===== config.mk =====
export PLATFORM = asap7
export DESIGN_NAME = alu_instr_sequencer_flat
export DESIGN_NICKNAME = d
export VERILOG_FILES = /design/src/rtl/alu_seq_pkg.sv /design/src/rtl/alu_instr_sequencer_if.sv /design/src/rtl/reg_field_decoder.sv /design/src/rtl/alu_instr_sequencer.sv /design/src/flat_wrapper.sv
export SDC_FILE = /design/constraint.sdc
export NUM_CORES = 1
export LEC_CHECK = 0
export BUFFER_PORTS_ARGS = -buffer_cell BUFx2_ASAP7_75t_R
export CAP_MARGIN = 30
export CORE_MARGIN = 1
export CORE_UTILIZATION = 31
export CORNER = BC
export DETAILED_ROUTE_END_ITERATION = 7
export SLEW_MARGIN = 0
export SYNTH_ARGS = -nofsm -noshare
export SYNTH_HDL_FRONTEND = slang
export SYNTH_SLANG_ARGS = --single-unit

===== constraint.sdc =====
# times in ps, capacitances in fF
create_clock -name Clock -period 460 [get_ports Clock]
set_clock_uncertainty 20 [all_clocks]
set_input_delay 92 -clock Clock [delete_from_list [all_inputs] [get_ports Clock]]
set_output_delay 92 -clock Clock [all_outputs]
set_load 2 [all_outputs]

===== src/rtl/alu_seq_pkg.sv =====
// Shared types and constants for the ALU instruction sequencer: state encoding,
// opcode map, one-hot ALU_op bit positions and IR field positions.
package alu_seq_pkg;

    typedef enum logic [3:0] {
        StIdle, StT0, StT1, StT2, StDec, StT3, StT4, StT5, StT6, StU3, StU4, StDone
    } state_e;

    typedef enum logic [1:0] {ClsBinary, ClsUnary, ClsMulDiv, ClsIllegal} opc_class_e;

    localparam int unsigned AluOpW = 13;

    localparam logic [4:0] OpcAdd  = 5'b00011;
    localparam logic [4:0] OpcSub  = 5'b00100;
    localparam logic [4:0] OpcShr  = 5'b00101;
    localparam logic [4:0] OpcShra = 5'b00110;
    localparam logic [4:0] OpcShl  = 5'b00111;
    localparam logic [4:0] OpcRor  = 5'b01000;
    localparam logic [4:0] OpcRol  = 5'b01001;
    localparam logic [4:0] OpcAnd  = 5'b01010;
    localparam logic [4:0] OpcOr   = 5'b01011;
    localparam logic [4:0] OpcMul  = 5'b01111;
    localparam logic [4:0] OpcDiv  = 5'b10000;
    localparam logic [4:0] OpcNeg  = 5'b10001;
    localparam logic [4:0] OpcNot  = 5'b10010;

    localparam int unsigned AluAdd  = 0;
    localparam int unsigned AluSub  = 1;
    localparam int unsigned AluShr  = 2;
    localparam int unsigned AluShra = 3;
    localparam int unsigned AluShl  = 4;
    localparam int unsigned AluRor  = 5;
    localparam int unsigned AluRol  = 6;
    localparam int unsigned AluAnd  = 7;
    localparam int unsigned AluOr   = 8;
    localparam int unsigned AluMul  = 9;
    localparam int unsigned AluDiv  = 10;
    localparam int unsigned AluNeg  = 11;
    localparam int unsigned AluNot  = 12;

    // MSB of each IR field; fields run downward from here
    localparam int unsigned OpcMsb = 31;
    localparam int unsigned RaMsb  = 26;
    localparam int unsigned RbMsb  = 22;
    localparam int unsigned RcMsb  = 18;

    function automatic opc_class_e opc_class(input logic [4:0] opc);
        case (opc)
            OpcAdd, OpcSub, OpcShr, OpcShra, OpcShl,
            OpcRor, OpcRol, OpcAnd, OpcOr:  return ClsBinary;
            OpcNeg, OpcNot:                 return ClsUnary;
            OpcMul, OpcDiv:                 return ClsMulDiv;
            default:                        return ClsIllegal;
        endcase
    endfunction

    function automatic logic [AluOpW-1:0] alu_op_onehot(input logic [4:0] opc);
        logic [AluOpW-1:0] oh;
        oh = '0;
        case (opc)
            OpcAdd:  oh[AluAdd]  = 1'b1;
            OpcSub:  oh[AluSub]  = 1'b1;
            OpcShr:  oh[AluShr]  = 1'b1;
            OpcShra: oh[AluShra] = 1'b1;
            OpcShl:  oh[AluShl]  = 1'b1;
            OpcRor:  oh[AluRor]  = 1'b1;
            OpcRol:  oh[AluRol]  = 1'b1;
            OpcAnd:  oh[AluAnd]  = 1'b1;
            OpcOr:   oh[AluOr]   = 1'b1;
            OpcMul:  oh[AluMul]  = 1'b1;
            OpcDiv:  oh[AluDiv]  = 1'b1;
            OpcNeg:  oh[AluNeg]  = 1'b1;
            OpcNot:  oh[AluNot]  = 1'b1;
            default: oh = '0;
        endcase
        return oh;
    endfunction

endpackage


===== src/rtl/alu_instr_sequencer_if.sv =====
// Control/status bundle between the sequencer (master) and the DataPath side (slave).
interface alu_instr_sequencer_if #(
    parameter int unsigned DATA_WIDTH = 32,
    parameter int unsigned NUM_REGS   = 16
);
    logic                  Run;
    logic                  Mem_ready;
    logic [DATA_WIDTH-1:0] IR;

    logic PCout, MARin, IncPC, PCin, Read, MDRin, MDRout, IRin;
    logic Yin, Zin, Zhighout, Zlowout, HIin, LOin;
    logic [NUM_REGS-1:0] R_in;
    logic [NUM_REGS-1:0] R_out;
    logic [12:0]         ALU_op;
    logic Busy, Done, Illegal;

    modport master (
        input  Run, Mem_ready, IR,
        output PCout, MARin, IncPC, PCin, Read, MDRin, MDRout, IRin,
        output Yin, Zin, Zhighout, Zlowout, HIin, LOin,
        output R_in, R_out, ALU_op, Busy, Done, Illegal
    );

    modport slave (
        output Run, Mem_ready, IR,
        input  PCout, MARin, IncPC, PCin, Read, MDRin, MDRout, IRin,
        input  Yin, Zin, Zhighout, Zlowout, HIin, LOin,
        input  R_in, R_out, ALU_op, Busy, Done, Illegal
    );
endinterface


===== src/rtl/reg_field_decoder.sv =====
// Register field to one-hot select; fields at or above NUM_REGS decode to all-zero
// and raise oor_o.
module reg_field_decoder #(
    parameter int unsigned REG_FIELD_W = 4,
    parameter int unsigned NUM_REGS    = 16
) (
    input  logic [REG_FIELD_W-1:0] field_i,
    output logic [NUM_REGS-1:0]    onehot_o,
    output logic                   oor_o
);

    for (genvar g = 0; g < NUM_REGS; g++) begin : g_onehot
        assign onehot_o[g] = (32'(field_i) == g);
    end

    assign oor_o = (32'(field_i) >= NUM_REGS);

endmodule


===== src/rtl/alu_instr_sequencer.sv =====
// Hardwired fetch/decode/execute controller for the DataPath register-register ALU ops.
// Optional SEQ_AUTO_FETCH_EN: DONE chains straight into the next fetch while Run is high.
module alu_instr_sequencer
    import alu_seq_pkg::*;
#(
    parameter int unsigned DATA_WIDTH  = 32,
    parameter int unsigned NUM_REGS    = 16,
    parameter int unsigned REG_FIELD_W = 4,
    parameter int unsigned OPC_W       = 5
) (
    input  logic                  Clock,
    input  logic                  Clear,
    alu_instr_sequencer_if.master bus
);

    state_e state_q, state_d;
    logic [OPC_W-1:0]       opc_q, opc_d;
    logic [REG_FIELD_W-1:0] ra_q, ra_d, rb_q, rb_d, rc_q, rc_d;
    logic                   illegal_q, illegal_d;

    logic [NUM_REGS-1:0] ra_oh, rb_oh, rc_oh;
    logic                ra_oor, rb_oor, rc_oor;
    opc_class_e          cls;
    logic                muldiv;
    logic [AluOpW-1:0]   alu_oh;
    logic                unused_ir;

    assign cls       = opc_class(opc_q);
    assign muldiv    = (cls == ClsMulDiv);
    assign alu_oh    = alu_op_onehot(opc_q);
    assign unused_ir = ^bus.IR[RcMsb-REG_FIELD_W:0];

    reg_field_decoder #(.REG_FIELD_W(REG_FIELD_W), .NUM_REGS(NUM_REGS)) u_dec_ra (
        .field_i (ra_q),
        .onehot_o(ra_oh),
        .oor_o   (ra_oor)
    );

    reg_field_decoder #(.REG_FIELD_W(REG_FIELD_W), .NUM_REGS(NUM_REGS)) u_dec_rb (
        .field_i (rb_q),
        .onehot_o(rb_oh),
        .oor_o   (rb_oor)
    );

    reg_field_decoder #(.REG_FIELD_W(REG_FIELD_W), .NUM_REGS(NUM_REGS)) u_dec_rc (
        .field_i (rc_q),
        .onehot_o(rc_oh),
        .oor_o   (rc_oor)
    );

    always_ff @(posedge Clock) begin
        if (Clear) begin
            state_q   <= StIdle;
            opc_q     <= '0;
            ra_q      <= '0;
            rb_q      <= '0;
            rc_q      <= '0;
            illegal_q <= 1'b0;
        end else begin
            state_q   <= state_d;
            opc_q     <= opc_d;
            ra_q      <= ra_d;
            rb_q      <= rb_d;
            rc_q      <= rc_d;
            illegal_q <= illegal_d;
        end
    end

    // Fields captured once on leaving T2; later IR changes cannot disturb execution
    always_comb begin
        opc_d = opc_q;
        ra_d  = ra_q;
        rb_d  = rb_q;
        rc_d  = rc_q;
        if (state_q == StT2) begin
            opc_d = bus.IR[OpcMsb -: OPC_W];
            ra_d  = bus.IR[RaMsb -: REG_FIELD_W];
            rb_d  = bus.IR[RbMsb -: REG_FIELD_W];
            rc_d  = bus.IR[RcMsb -: REG_FIELD_W];
        end
    end

    // Only the fields an op actually uses can flag an out-of-range register
    always_comb begin
        illegal_d = illegal_q;
        if (state_q == StDec) begin
            unique case (cls)
                ClsBinary:  illegal_d = illegal_q | ra_oor | rb_oor | rc_oor;
                ClsUnary:   illegal_d = illegal_q | ra_oor | rb_oor;
                ClsMulDiv:  illegal_d = illegal_q | rb_oor | rc_oor;
                ClsIllegal: illegal_d = 1'b1;
                default:    illegal_d = illegal_q;
            endcase
        end
    end

    always_comb begin
        state_d = state_q;
        unique case (state_q)
            StIdle: if (bus.Run) state_d = StT0;
            StT0:   state_d = StT1;
            StT1:   if (bus.Mem_ready) state_d = StT2;
            StT2:   state_d = StDec;
            StDec: begin
                unique case (cls)
                    ClsBinary, ClsMulDiv: state_d = StT3;
                    ClsUnary:             state_d = StU3;
                    default:              state_d = StDone;
                endcase
            end
            StT3:   state_d = StT4;
            StT4:   state_d = StT5;
            StT5:   state_d = muldiv ? StT6 : StDone;
            StT6:   state_d = StDone;
            StU3:   state_d = StU4;
            StU4:   state_d = StDone;
`ifdef SEQ_AUTO_FETCH_EN
            StDone: state_d = bus.Run ? StT0 : StIdle;
`else
            StDone: state_d = StIdle;
`endif
            default: state_d = StIdle;
        endcase
    end

    always_comb begin
        bus.PCout    = 1'b0;
        bus.MARin    = 1'b0;
        bus.IncPC    = 1'b0;
        bus.PCin     = 1'b0;
        bus.Read     = 1'b0;
        bus.MDRin    = 1'b0;
        bus.MDRout   = 1'b0;
        bus.IRin     = 1'b0;
        bus.Yin      = 1'b0;
        bus.Zin      = 1'b0;
        bus.Zhighout = 1'b0;
        bus.Zlowout  = 1'b0;
        bus.HIin     = 1'b0;
        bus.LOin     = 1'b0;
        bus.R_in     = '0;
        bus.R_out    = '0;
        bus.ALU_op   = '0;
        bus.Done     = 1'b0;
        unique case (state_q)
            StT0: begin
                bus.PCout = 1'b1;
                bus.MARin = 1'b1;
                bus.IncPC = 1'b1;
                bus.Zin   = 1'b1;
            end
            StT1: begin
                bus.Zlowout = 1'b1;
                bus.PCin    = 1'b1;
                bus.Read    = 1'b1;
                bus.MDRin   = 1'b1;
            end
            StT2: begin
                bus.MDRout = 1'b1;
                bus.IRin   = 1'b1;
            end
            StT3: begin
                bus.R_out = rb_oh;
                bus.Yin   = 1'b1;
            end
            StT4: begin
                bus.R_out  = rc_oh;
                bus.ALU_op = alu_oh;
                bus.Zin    = 1'b1;
            end
            StT5: begin
                bus.Zlowout = 1'b1;
                if (muldiv) bus.LOin = 1'b1;
                else        bus.R_in = ra_oh;
            end
            StT6: begin
                bus.Zhighout = 1'b1;
                bus.HIin     = 1'b1;
            end
            StU3: begin
                bus.R_out  = rb_oh;
                bus.ALU_op = alu_oh;
                bus.Zin    = 1'b1;
            end
            StU4: begin
                bus.Zlowout = 1'b1;
                bus.R_in    = ra_oh;
            end
            StDone:  bus.Done = 1'b1;
            default: ;
        endcase
        bus.Busy    = (state_q != StIdle);
        bus.Illegal = illegal_q;
    end

endmodule


===== src/flat_wrapper.sv =====
// flat-port wrapper written by rule: the top's interface ports become plain ports
module alu_instr_sequencer_flat import alu_seq_pkg::*;
#(
    parameter int unsigned DATA_WIDTH  = 32,
    parameter int unsigned NUM_REGS    = 16,
    parameter int unsigned REG_FIELD_W = 4,
    parameter int unsigned OPC_W       = 5
)
  (Clock, Clear, bus_Run, bus_Mem_ready, bus_IR, bus_PCout, bus_MARin, bus_IncPC, bus_PCin, bus_Read, bus_MDRin, bus_MDRout, bus_IRin, bus_Yin, bus_Zin, bus_Zhighout, bus_Zlowout, bus_HIin, bus_LOin, bus_R_in, bus_R_out, bus_ALU_op, bus_Busy, bus_Done, bus_Illegal);
  alu_instr_sequencer_if #(.DATA_WIDTH(DATA_WIDTH), .NUM_REGS(NUM_REGS)) bus_i ();
  input  logic Clock;
  input  logic Clear;
  input wire logic [$bits(bus_i.Run)-1:0] bus_Run;
  input wire logic [$bits(bus_i.Mem_ready)-1:0] bus_Mem_ready;
  input wire logic [$bits(bus_i.IR)-1:0] bus_IR;
  output wire logic [$bits(bus_i.PCout)-1:0] bus_PCout;
  output wire logic [$bits(bus_i.MARin)-1:0] bus_MARin;
  output wire logic [$bits(bus_i.IncPC)-1:0] bus_IncPC;
  output wire logic [$bits(bus_i.PCin)-1:0] bus_PCin;
  output wire logic [$bits(bus_i.Read)-1:0] bus_Read;
  output wire logic [$bits(bus_i.MDRin)-1:0] bus_MDRin;
  output wire logic [$bits(bus_i.MDRout)-1:0] bus_MDRout;
  output wire logic [$bits(bus_i.IRin)-1:0] bus_IRin;
  output wire logic [$bits(bus_i.Yin)-1:0] bus_Yin;
  output wire logic [$bits(bus_i.Zin)-1:0] bus_Zin;
  output wire logic [$bits(bus_i.Zhighout)-1:0] bus_Zhighout;
  output wire logic [$bits(bus_i.Zlowout)-1:0] bus_Zlowout;
  output wire logic [$bits(bus_i.HIin)-1:0] bus_HIin;
  output wire logic [$bits(bus_i.LOin)-1:0] bus_LOin;
  output wire logic [$bits(bus_i.R_in)-1:0] bus_R_in;
  output wire logic [$bits(bus_i.R_out)-1:0] bus_R_out;
  output wire logic [$bits(bus_i.ALU_op)-1:0] bus_ALU_op;
  output wire logic [$bits(bus_i.Busy)-1:0] bus_Busy;
  output wire logic [$bits(bus_i.Done)-1:0] bus_Done;
  output wire logic [$bits(bus_i.Illegal)-1:0] bus_Illegal;
  assign bus_i.Run = bus_Run;
  assign bus_i.Mem_ready = bus_Mem_ready;
  assign bus_i.IR = bus_IR;
  assign bus_PCout = bus_i.PCout;
  assign bus_MARin = bus_i.MARin;
  assign bus_IncPC = bus_i.IncPC;
  assign bus_PCin = bus_i.PCin;
  assign bus_Read = bus_i.Read;
  assign bus_MDRin = bus_i.MDRin;
  assign bus_MDRout = bus_i.MDRout;
  assign bus_IRin = bus_i.IRin;
  assign bus_Yin = bus_i.Yin;
  assign bus_Zin = bus_i.Zin;
  assign bus_Zhighout = bus_i.Zhighout;
  assign bus_Zlowout = bus_i.Zlowout;
  assign bus_HIin = bus_i.HIin;
  assign bus_LOin = bus_i.LOin;
  assign bus_R_in = bus_i.R_in;
  assign bus_R_out = bus_i.R_out;
  assign bus_ALU_op = bus_i.ALU_op;
  assign bus_Busy = bus_i.Busy;
  assign bus_Done = bus_i.Done;
  assign bus_Illegal = bus_i.Illegal;
  alu_instr_sequencer #(.DATA_WIDTH(DATA_WIDTH), .NUM_REGS(NUM_REGS), .REG_FIELD_W(REG_FIELD_W), .OPC_W(OPC_W)) u_core (.Clock(Clock), .Clear(Clear), .bus(bus_i));
endmodule

After elaboration in Yosys (flattened, before gate mapping)
Memories as Yosys holds them, arrays and structs flattened. A register that Yosys moved wholly into a read port is not among the register bits. Cells that the tools add are included.

Bits in registers: 22. Memory bits (read-only): 64. Output and inout bits: 62. Memories kept: 1.

Eq/ne operators: 74. Muxes and demuxes: 35. Bitwise gates (word level): 1. Reduce and logical (&&, ||, !) cells: 15.

Memory list: (name not given) (depth 32, width 2, rd ports 1, clocked after Yosys merged registers in 1, wr ports 0, RTL line alu_seq_pkg.sv:48) `case (opc)`.

Operator list (number): == test 4 bit (second input constant) (28); == test 4 x 3 -> 1 bit (second input constant) (16); one-hot mux 16 bit (2 select lines) (2); one-hot mux 4 bit (10 select lines) (1); == test 4 x 2 -> 1 bit (second input constant) (8); == test 5 x 4 -> 1 bit (second input constant) (5); 2-to-1 mux 1 bit (24); == test 5 x 3 -> 1 bit (second input constant) (4); == test 4 x 1 -> 1 bit (second input constant) (4); logical NOT 4 bit (4); 2-to-1 mux 16 bit (1); == test 5 bit (second input constant) (3); 2-to-1 mux 13 bit (1); 2-to-1 mux 5 bit (2); OR reduction 3 bit (3); 2-to-1 mux 4 bit (2); one-hot mux 4 bit (2 select lines) (1); OR reduction 2 bit (4); == test 5 x 2 -> 1 bit (second input constant) (1); == test 2 bit (second input constant) (2); != test 2 bit (second input constant) (2); AND reduction 2 bit (2); nonzero test 4 bit (1); == test 2 x 1 -> 1 bit (second input constant) (1); 3 further kinds (3).

Depth between registers and ports, before layout
Gate-level depths: netlist (run 1).

Word-level depth: 4. Gate-level depth with buffers: 8.

Modules after synthesis
A second synthesis (run 1) with hierarchy kept.

Cell total of the unflattened synthesis: 314. Area, all modules: 34.977 sq um.

By module, submodules not included: alu_instr_sequencer (times used 1, cells each 230, area an instance 25.836 sq um, seq. area each 6.998 sq um); reg_field_decoder (times used 3, cells each 28, area an instance 3.047 sq um, seq. area each 0.000 sq um).

Least setup slack after synthesis (run 1)
Ideal clock, no wire load.

Path type: register -> output. Start: register u_core.state_q[2]. End: output bus_ALU_op[0]. Data arrival time: 181.4 ps. Setup slack: 166.6 ps. Stages on the path, launching flop included: 6. Cells stage by stage: DFFHQNx1 -> INVx1 -> AND4x2 -> AO21x1 -> AND4x1 -> AND3x1.

Cells in the longest elaborated chain, start to end: 3.

Ends and longest elaborated chain: from (decl) (RTL line alu_instr_sequencer.sv:16) `state_e state_q, state_d;`; from (signal assigned) (RTL line alu_instr_sequencer.sv:53) `state_q <= StIdle;`; from (signal assigned) (RTL line alu_instr_sequencer.sv:60) `state_q <= state_d;`; == test 4 x 3 -> 1 bit or == test 4 bit (tied branches) (RTL line alu_instr_sequencer.sv:145) `unique case (state_q)`; OR reduction 2 bit (no line) *; 2-to-1 mux 13 bit * (RTL line alu_instr_sequencer.sv:145); to (decl) (RTL line flat_wrapper.sv:32) `output wire logic [$bits(bus_i.ALU_op)-1:0] bus_ALU_op;`.

Every way passes the cells marked *; elsewhere a longest branch is shown, timed or not.

Worst setup path after layout (run 1)
Start: register u_core.state_q[2]. End: output bus_ALU_op[4].

Same word-level chain as after synthesis.

==> results of run 1 <==
==> registers in the layout (all words and copies together), names as in the netlist <==
register / count
u_core.state_q: 4
u_core.ra_q: 4
u_core.rc_q: 4
u_core.opc_q: 5
u_core.cls: 2
u_core.rb_q: 4
u_core.bus.Illegal: 1
==> cell usage after synthesis <==
master and number:
OR2x6 2, INVx1 21, OA222x2 1, AND4x2 1, AOI21x1 4, AO32x1 2
AOI22x1 2, AO21x1 11, BUFx2 16, OA211x2 20, AO22x1 2, AO221x1 1
AND2x2 23, AND3x1 19, OR4x1 8, NAND2x1 21, XOR2x2 1, OR5x1 1
DFFHQNx1 24, OA21x2 7, BUFx6f 3, OR2x2 8, INVx4 1, AND5x1 6
NOR2x1 25, AOI211x1 2, INVx2 2, OR3x1 10, AND4x1 9
==> kinds of logic after synthesis <==
group | after synthesis | synth area share, %
AOI/OAI and AO/OA | 52 | 21.1
xor gates and xnor gates | 1 | 0.571
DFF | 24 | 24.9
and+or+nand+nor | 133 | 43.7
buffers and inverters | 43 | 9.70
==> routing by layer <==
metal	GRT usage [%]	wire length, um
M7	0	0
M6	0	0
M5	2.10	33
M4	2.84	73
M3	10.7	298
M2	13.7	277
==> power breakdown <==
part	internal, mW	total (mW)	switching [mW]
Combinational	0.0424	0.0907	0.0482
Clock	0.0142	0.0393	0.0251
Sequential	0.0932	0.107	0.0135
Total	0.150	0.237	0.0869
==> through the flow <==
step,hold WS [ps],util (%)
2_1_floorplan,15.3,-
3_3_place_gp,16.7,39.8
3_5_place_dp,17.1,39.8
4_1_cts,19.2,40.2
5_1_grt,20.5,40.2
6_report,19.3,40.2
==> worst min-delay path by stage <==
| stage | from | to | cells past startpoint |
|---|---|---|---|
| CTS | u_core.bus.Illegal | u_core.bus.Illegal | 1 |
| detailed placement | u_core.bus.Illegal | u_core.bus.Illegal | 1 |
| finish | u_core.bus.Illegal | u_core.bus.Illegal | 1 |
| global route | u_core.bus.Illegal | u_core.bus.Illegal | 1 |
| floorplan | u_core.bus.Illegal | u_core.bus.Illegal | 1 |
| global placement | u_core.bus.Illegal | u_core.bus.Illegal | 1 |
==> worst register-to-register path: stages, from the launching register on <==
cell and delay, ps:
DFFHQNx1 73, NAND2x1 60, OR2x6 37, INVx4 13, OA21x2 29, INVx2 10
OR2x2 14, OA222x2 24
==> area by class of cell <==
cell class,instances,area share [%]
sequential,24,20.1
multi-input combinational,186,52.7
timing repair buffer,83,17.4
inverter,24,3.22
tap,68,5.68
clock buffer,4,0.961
==> impl_metrics.ini, run 1 <==
[floorplanning]
fp.coreArea_sq_um = 86.8
die-area_sq_um = 133
die_y_um = 11.5
die_w_um = 11.5
io_pins = 98
std_cell_rows = 34
initial_utilization_pct = 32.4

[power]
peakVddDrop_uv = 1570
power.density_nw_per_um2 = 6780
finalPower_mw = 0.237
p_leak_nw = 23.2

[worst_setup_path]
slowest_stage = DFFHQNx1
timing.rr.end = u_core.cls[0]
crit_chain = INVx1, AND4x2, AO21x1, AND4x1, AND3x1, BUFx2
cp_top_family = simple AND/OR/NAND/NOR gates
setup.worst_path.start = u_core.state_q[2]
path_class = reg2out
reg2reg_setup_slack_ps = 170
r2r-start = u_core.state_q[3]
cpPeakStageDelay_ps = 71
worst-path-stages = 6
worstRegToRegCells = 7
crit_path_end = bus_ALU_op[4]
path_max_fanout = 14
crit_path_start_kind = flop
worstPathBufferInverterCount = 2
crit_arrival_ps = 286
crit_path_end_kind = output pin
crit_required_ps = 348

[timing]
layout_setup_ws_ps = 61.8
setup_viol = 0
tightest_slew_ps = 108
maxSlewViolCount = 0
finalWorstPathRequiredPeriod_ps = 398
hold_violations = 0
rsz0062_at_grt = false
fin_crit_sh_pct = 86.6
timing.fmax_mhz = 2510
tns_ps = 0
slew_headroom_pct = 66.4

[cells_and_area]
seqCellArea_sq_um = 7.00
final_cell_mix = 85 x BUFx2, 25 x NOR2x1, 24 x DFFHQNx1
stdcell_area_sq_um = 34.9
layout.nets = 358
drive_gt1_share_pct = 47.7
multi_input_area_sq_um = 18.4
antennaDiodeCount = 0
mostFrequentLayoutCell = BUFx2
n_fill_cell = 466
area_growth_pct = 24.1
layout.cells.non_filler = 389

[clock_network]
hold_buffers = 0
cts_buffers = 3
cts_resized = 0
htreeDepth = 1
clk_latency_ps = 37
path_clk_slew_ps = 32
root_buffer = BUFx2
cts_tree = built
cts_buffer_depth = 2
cts.sinks = 24
postCtsSetupBuffers = 0

[detailed_routing]
avgRoutedWirePerCell_um = 1.75
finalWirelength_um = 682
routed_via_density = 6.44
num_vias = 2507
ant_nets = 0
dr.pass1.iters = 4
drtIter0Drc = 52
drc = 0

[placed_design]
portBuffers = 82
gp_congestion = 0.550
place_hpwl_um = 541
post_dp_cell_area_sq_um = 34.6
dpl.cell_count = 385
post-place-ws_ps = 110

[synthesis]
synth_top_area_share_pct = 24.9
avgSynthCellArea_sq_um = 0.111
yosysWarnings = 1
ys_ff_latch = 24
syn_inst = 253
synth_nets = 289
ys_types = 29
syn_area_sq_um = 28.1
yosysTopAreaCell = DFFHQNx1
synthTopCellsByArea = DFFHQNx1 25%, OA211x2 8.3%, NOR2x1 7.8%, AND2x2 7.2%, NAND2x1 6.5%
ys_seq_area_share_pct = 24.9

[global_routing]
grt_max_degree = 20
grt_pass1_wl_um = 1070
grt_pass1_vias = 2283
grt-ovfl-total = 0
globalRouteTotalUtil_pct = 5.96

[outcome]
outcome = completed

[flow_run]
drv_cap = 0

[min_path]
hp-class = reg2reg
Note: power is estimated with default switching activity, not from simulation.
==> inputs of run 2 (changes only) <==
--- a/config.mk
+++ b/config.mk
@@ -7,6 +7,7 @@
 export LEC_CHECK = 0
 export BUFFER_PORTS_ARGS = -buffer_cell BUFx2_ASAP7_75t_R
 export CAP_MARGIN = 30
+export CORE_ASPECT_RATIO = 1.25
 export CORE_MARGIN = 1
 export CORE_UTILIZATION = 31
 export CORNER = BC
==> constraint.sdc (replaced) <==
# times in ps, capacitances in fF
create_clock -name Clock -period 370 [get_ports Clock]
set_clock_uncertainty 20 [all_clocks]
set_input_delay 74 -clock Clock [delete_from_list [all_inputs] [get_ports Clock]]
set_output_delay 74 -clock Clock [all_outputs]
set_load 0.5 [all_outputs]
==> impl_metrics.ini, run 2 (same netlist as run 1, synthesis figures left out) <==
[detailed_routing]
m2_length_um = 254
wl_m3_um = 340
dr.max_layer_used = M5
avgRoutedWirePerCell_um = 1.70
routed_via_density = 6.32
dr.pass1.iters = 3
ant_nets = 0
num_vias = 2541
finalWirelength_um = 682
wl_m4_um = 55
drc = 0
drtIter0Drc = 46

[worst_setup_path]
crit_path_end = bus_ALU_op[8]
crit_chain = INVx1, AND4x2, AO21x1, AND4x1, AND3x1, BUFx2
crit_path_end_kind = output pin
timing.rr.end = u_core.cls[0]
cpPeakStageDelay_ps = 44
slowest_stage = AND4x2
worstRegToRegCells = 7
setup.worst_path.start = u_core.state_q[1]
crit_arrival_ps = 242
crit_required_ps = 276
path_class = reg2out
crit_path_start_kind = flop
r2r-start = u_core.state_q[0]
reg2reg_setup_slack_ps = 106
path_max_fanout = 11

[power]
p_leak_nw = 23.6
peakVddDrop_uv = 2020
power.density_nw_per_um2 = 7960

[floorplanning]
fp.coreArea_sq_um = 89.3
std_cell_rows = 39
die-area_sq_um = 133
die_w_um = 10.5
io_pins = 98
initial_utilization_pct = 31.5
die_y_um = 12.6

[cells_and_area]
final_cell_mix = 85 x BUFx2, 25 x NOR2x1, 24 x DFFHQNx1
stdcell_area_sq_um = 35.4
mostFrequentLayoutCell = BUFx2
layout.nets = 362
layout.cells.non_filler = 402
drive_gt1_share_pct = 48.1
antennaDiodeCount = 0
largest_reg_flops = 5
area_growth_pct = 26.0
largest-register = u_core.opc_q

[timing]
hold_violations = 0
rsz0062_at_grt = false
tightest_slew_ps = 73.6
finalWorstPathRequiredPeriod_ps = 336
tns_ps = 0
timing.fmax_mhz = 2980
fin_crit_sh_pct = 90.7
slew_headroom_pct = 77.0
maxSlewViolCount = 0
setup_viol = 0

[flow_run]
drv_cap = 0

[clock_network]
postCtsSetupBuffers = 0
htreeDepth = 1
cts.sinks = 24
cts_buffer_depth = 2
cts_buffers = 3
hold_buffers = 0
clk_latency_ps = 36
path_clk_slew_ps = 30
root_buffer = BUFx2
cts_resized = 0
cts_tree = built

[global_routing]
grt_pass1_wl_um = 1100
grt_pass1_vias = 2406
grt-ovfl-total = 0
globalRouteTotalUtil_pct = 6.15
grt_max_degree = 18

[placed_design]
place_hpwl_um = 547
dpl.cell_count = 399
post_dp_cell_area_sq_um = 35.2
portBuffers = 82
gp_congestion = 0.540

[min_path]
hp-class = reg2reg
hold_depth = 1

[outcome]
outcome = completed
==> run 2: cell types whose count changed in the layout (fill, tap and decap cells not counted) <==
| cell | delta |
|---|---|
| BUFx3 | +4 |
| BUFx4f | -1 |
==> run 2: metrics by stage <==
step           power [mW]  hold WS, ps  worst slack (ps)  utilization [%]
2_1_floorplan       0.228         15.3              99.7                -
6_report            0.282         17.4              34.5             39.7
4_1_cts             0.283         18.1              35.7             39.7
5_1_grt             0.293         19.6              25.7             39.7
3_3_place_gp        0.245         16.4              80.2             39.4
3_5_place_dp        0.245         16.5              81.2             39.4
==> run 2: routing by layer <==
metal	track usage [%]	vias up
M2	13.0	1306
M5	2.04	0
M7	0	-
M3	12.9	159
M6	0	0
M4	1.87	45
M1	-	1031
==> run 2: layout make-up <==
class	count	area, sq um
Timing Repair Buffer	87	6.42
Inverter	24	1.12
Multi-Input combinational cell	186	18.4
Fill cell	508	53.9
Tap cell	78	2.27
Clock buffer	3	0.219
Sequential cell	24	7.00
==> run 2: power breakdown <==
group,internal [mW],switching [mW],total (mW),leakage (nW)
logic,0.0538,0.0589,0.113,19.6
registers,0.116,0.0131,0.129,3.87
clock network,0.0112,0.0292,0.0404,0.130
==> run 2: worst min-delay path by stage <==
stage | endpoint | slack, ps | start
floorplan | u_core.bus.Illegal | 15 | u_core.bus.Illegal
global placement | u_core.bus.Illegal | 16 | u_core.bus.Illegal
detailed placement | u_core.bus.Illegal | 17 | u_core.bus.Illegal
CTS | u_core.bus.Illegal | 18 | u_core.bus.Illegal
global route | u_core.bus.Illegal | 20 | u_core.bus.Illegal
finish | u_core.bus.Illegal | 17 | u_core.bus.Illegal
==> run 2: critical path, delay by kind of cell, from the launching register on <==
| kind | cells | cell delay, ps |
|---|---|---|
| AND/OR/NAND/NOR | 3 | 95 |
| buffers and inverters | 2 | 44 |
| flip-flops | 1 | 42 |
| AO/OA/AOI/OAI | 1 | 23 |
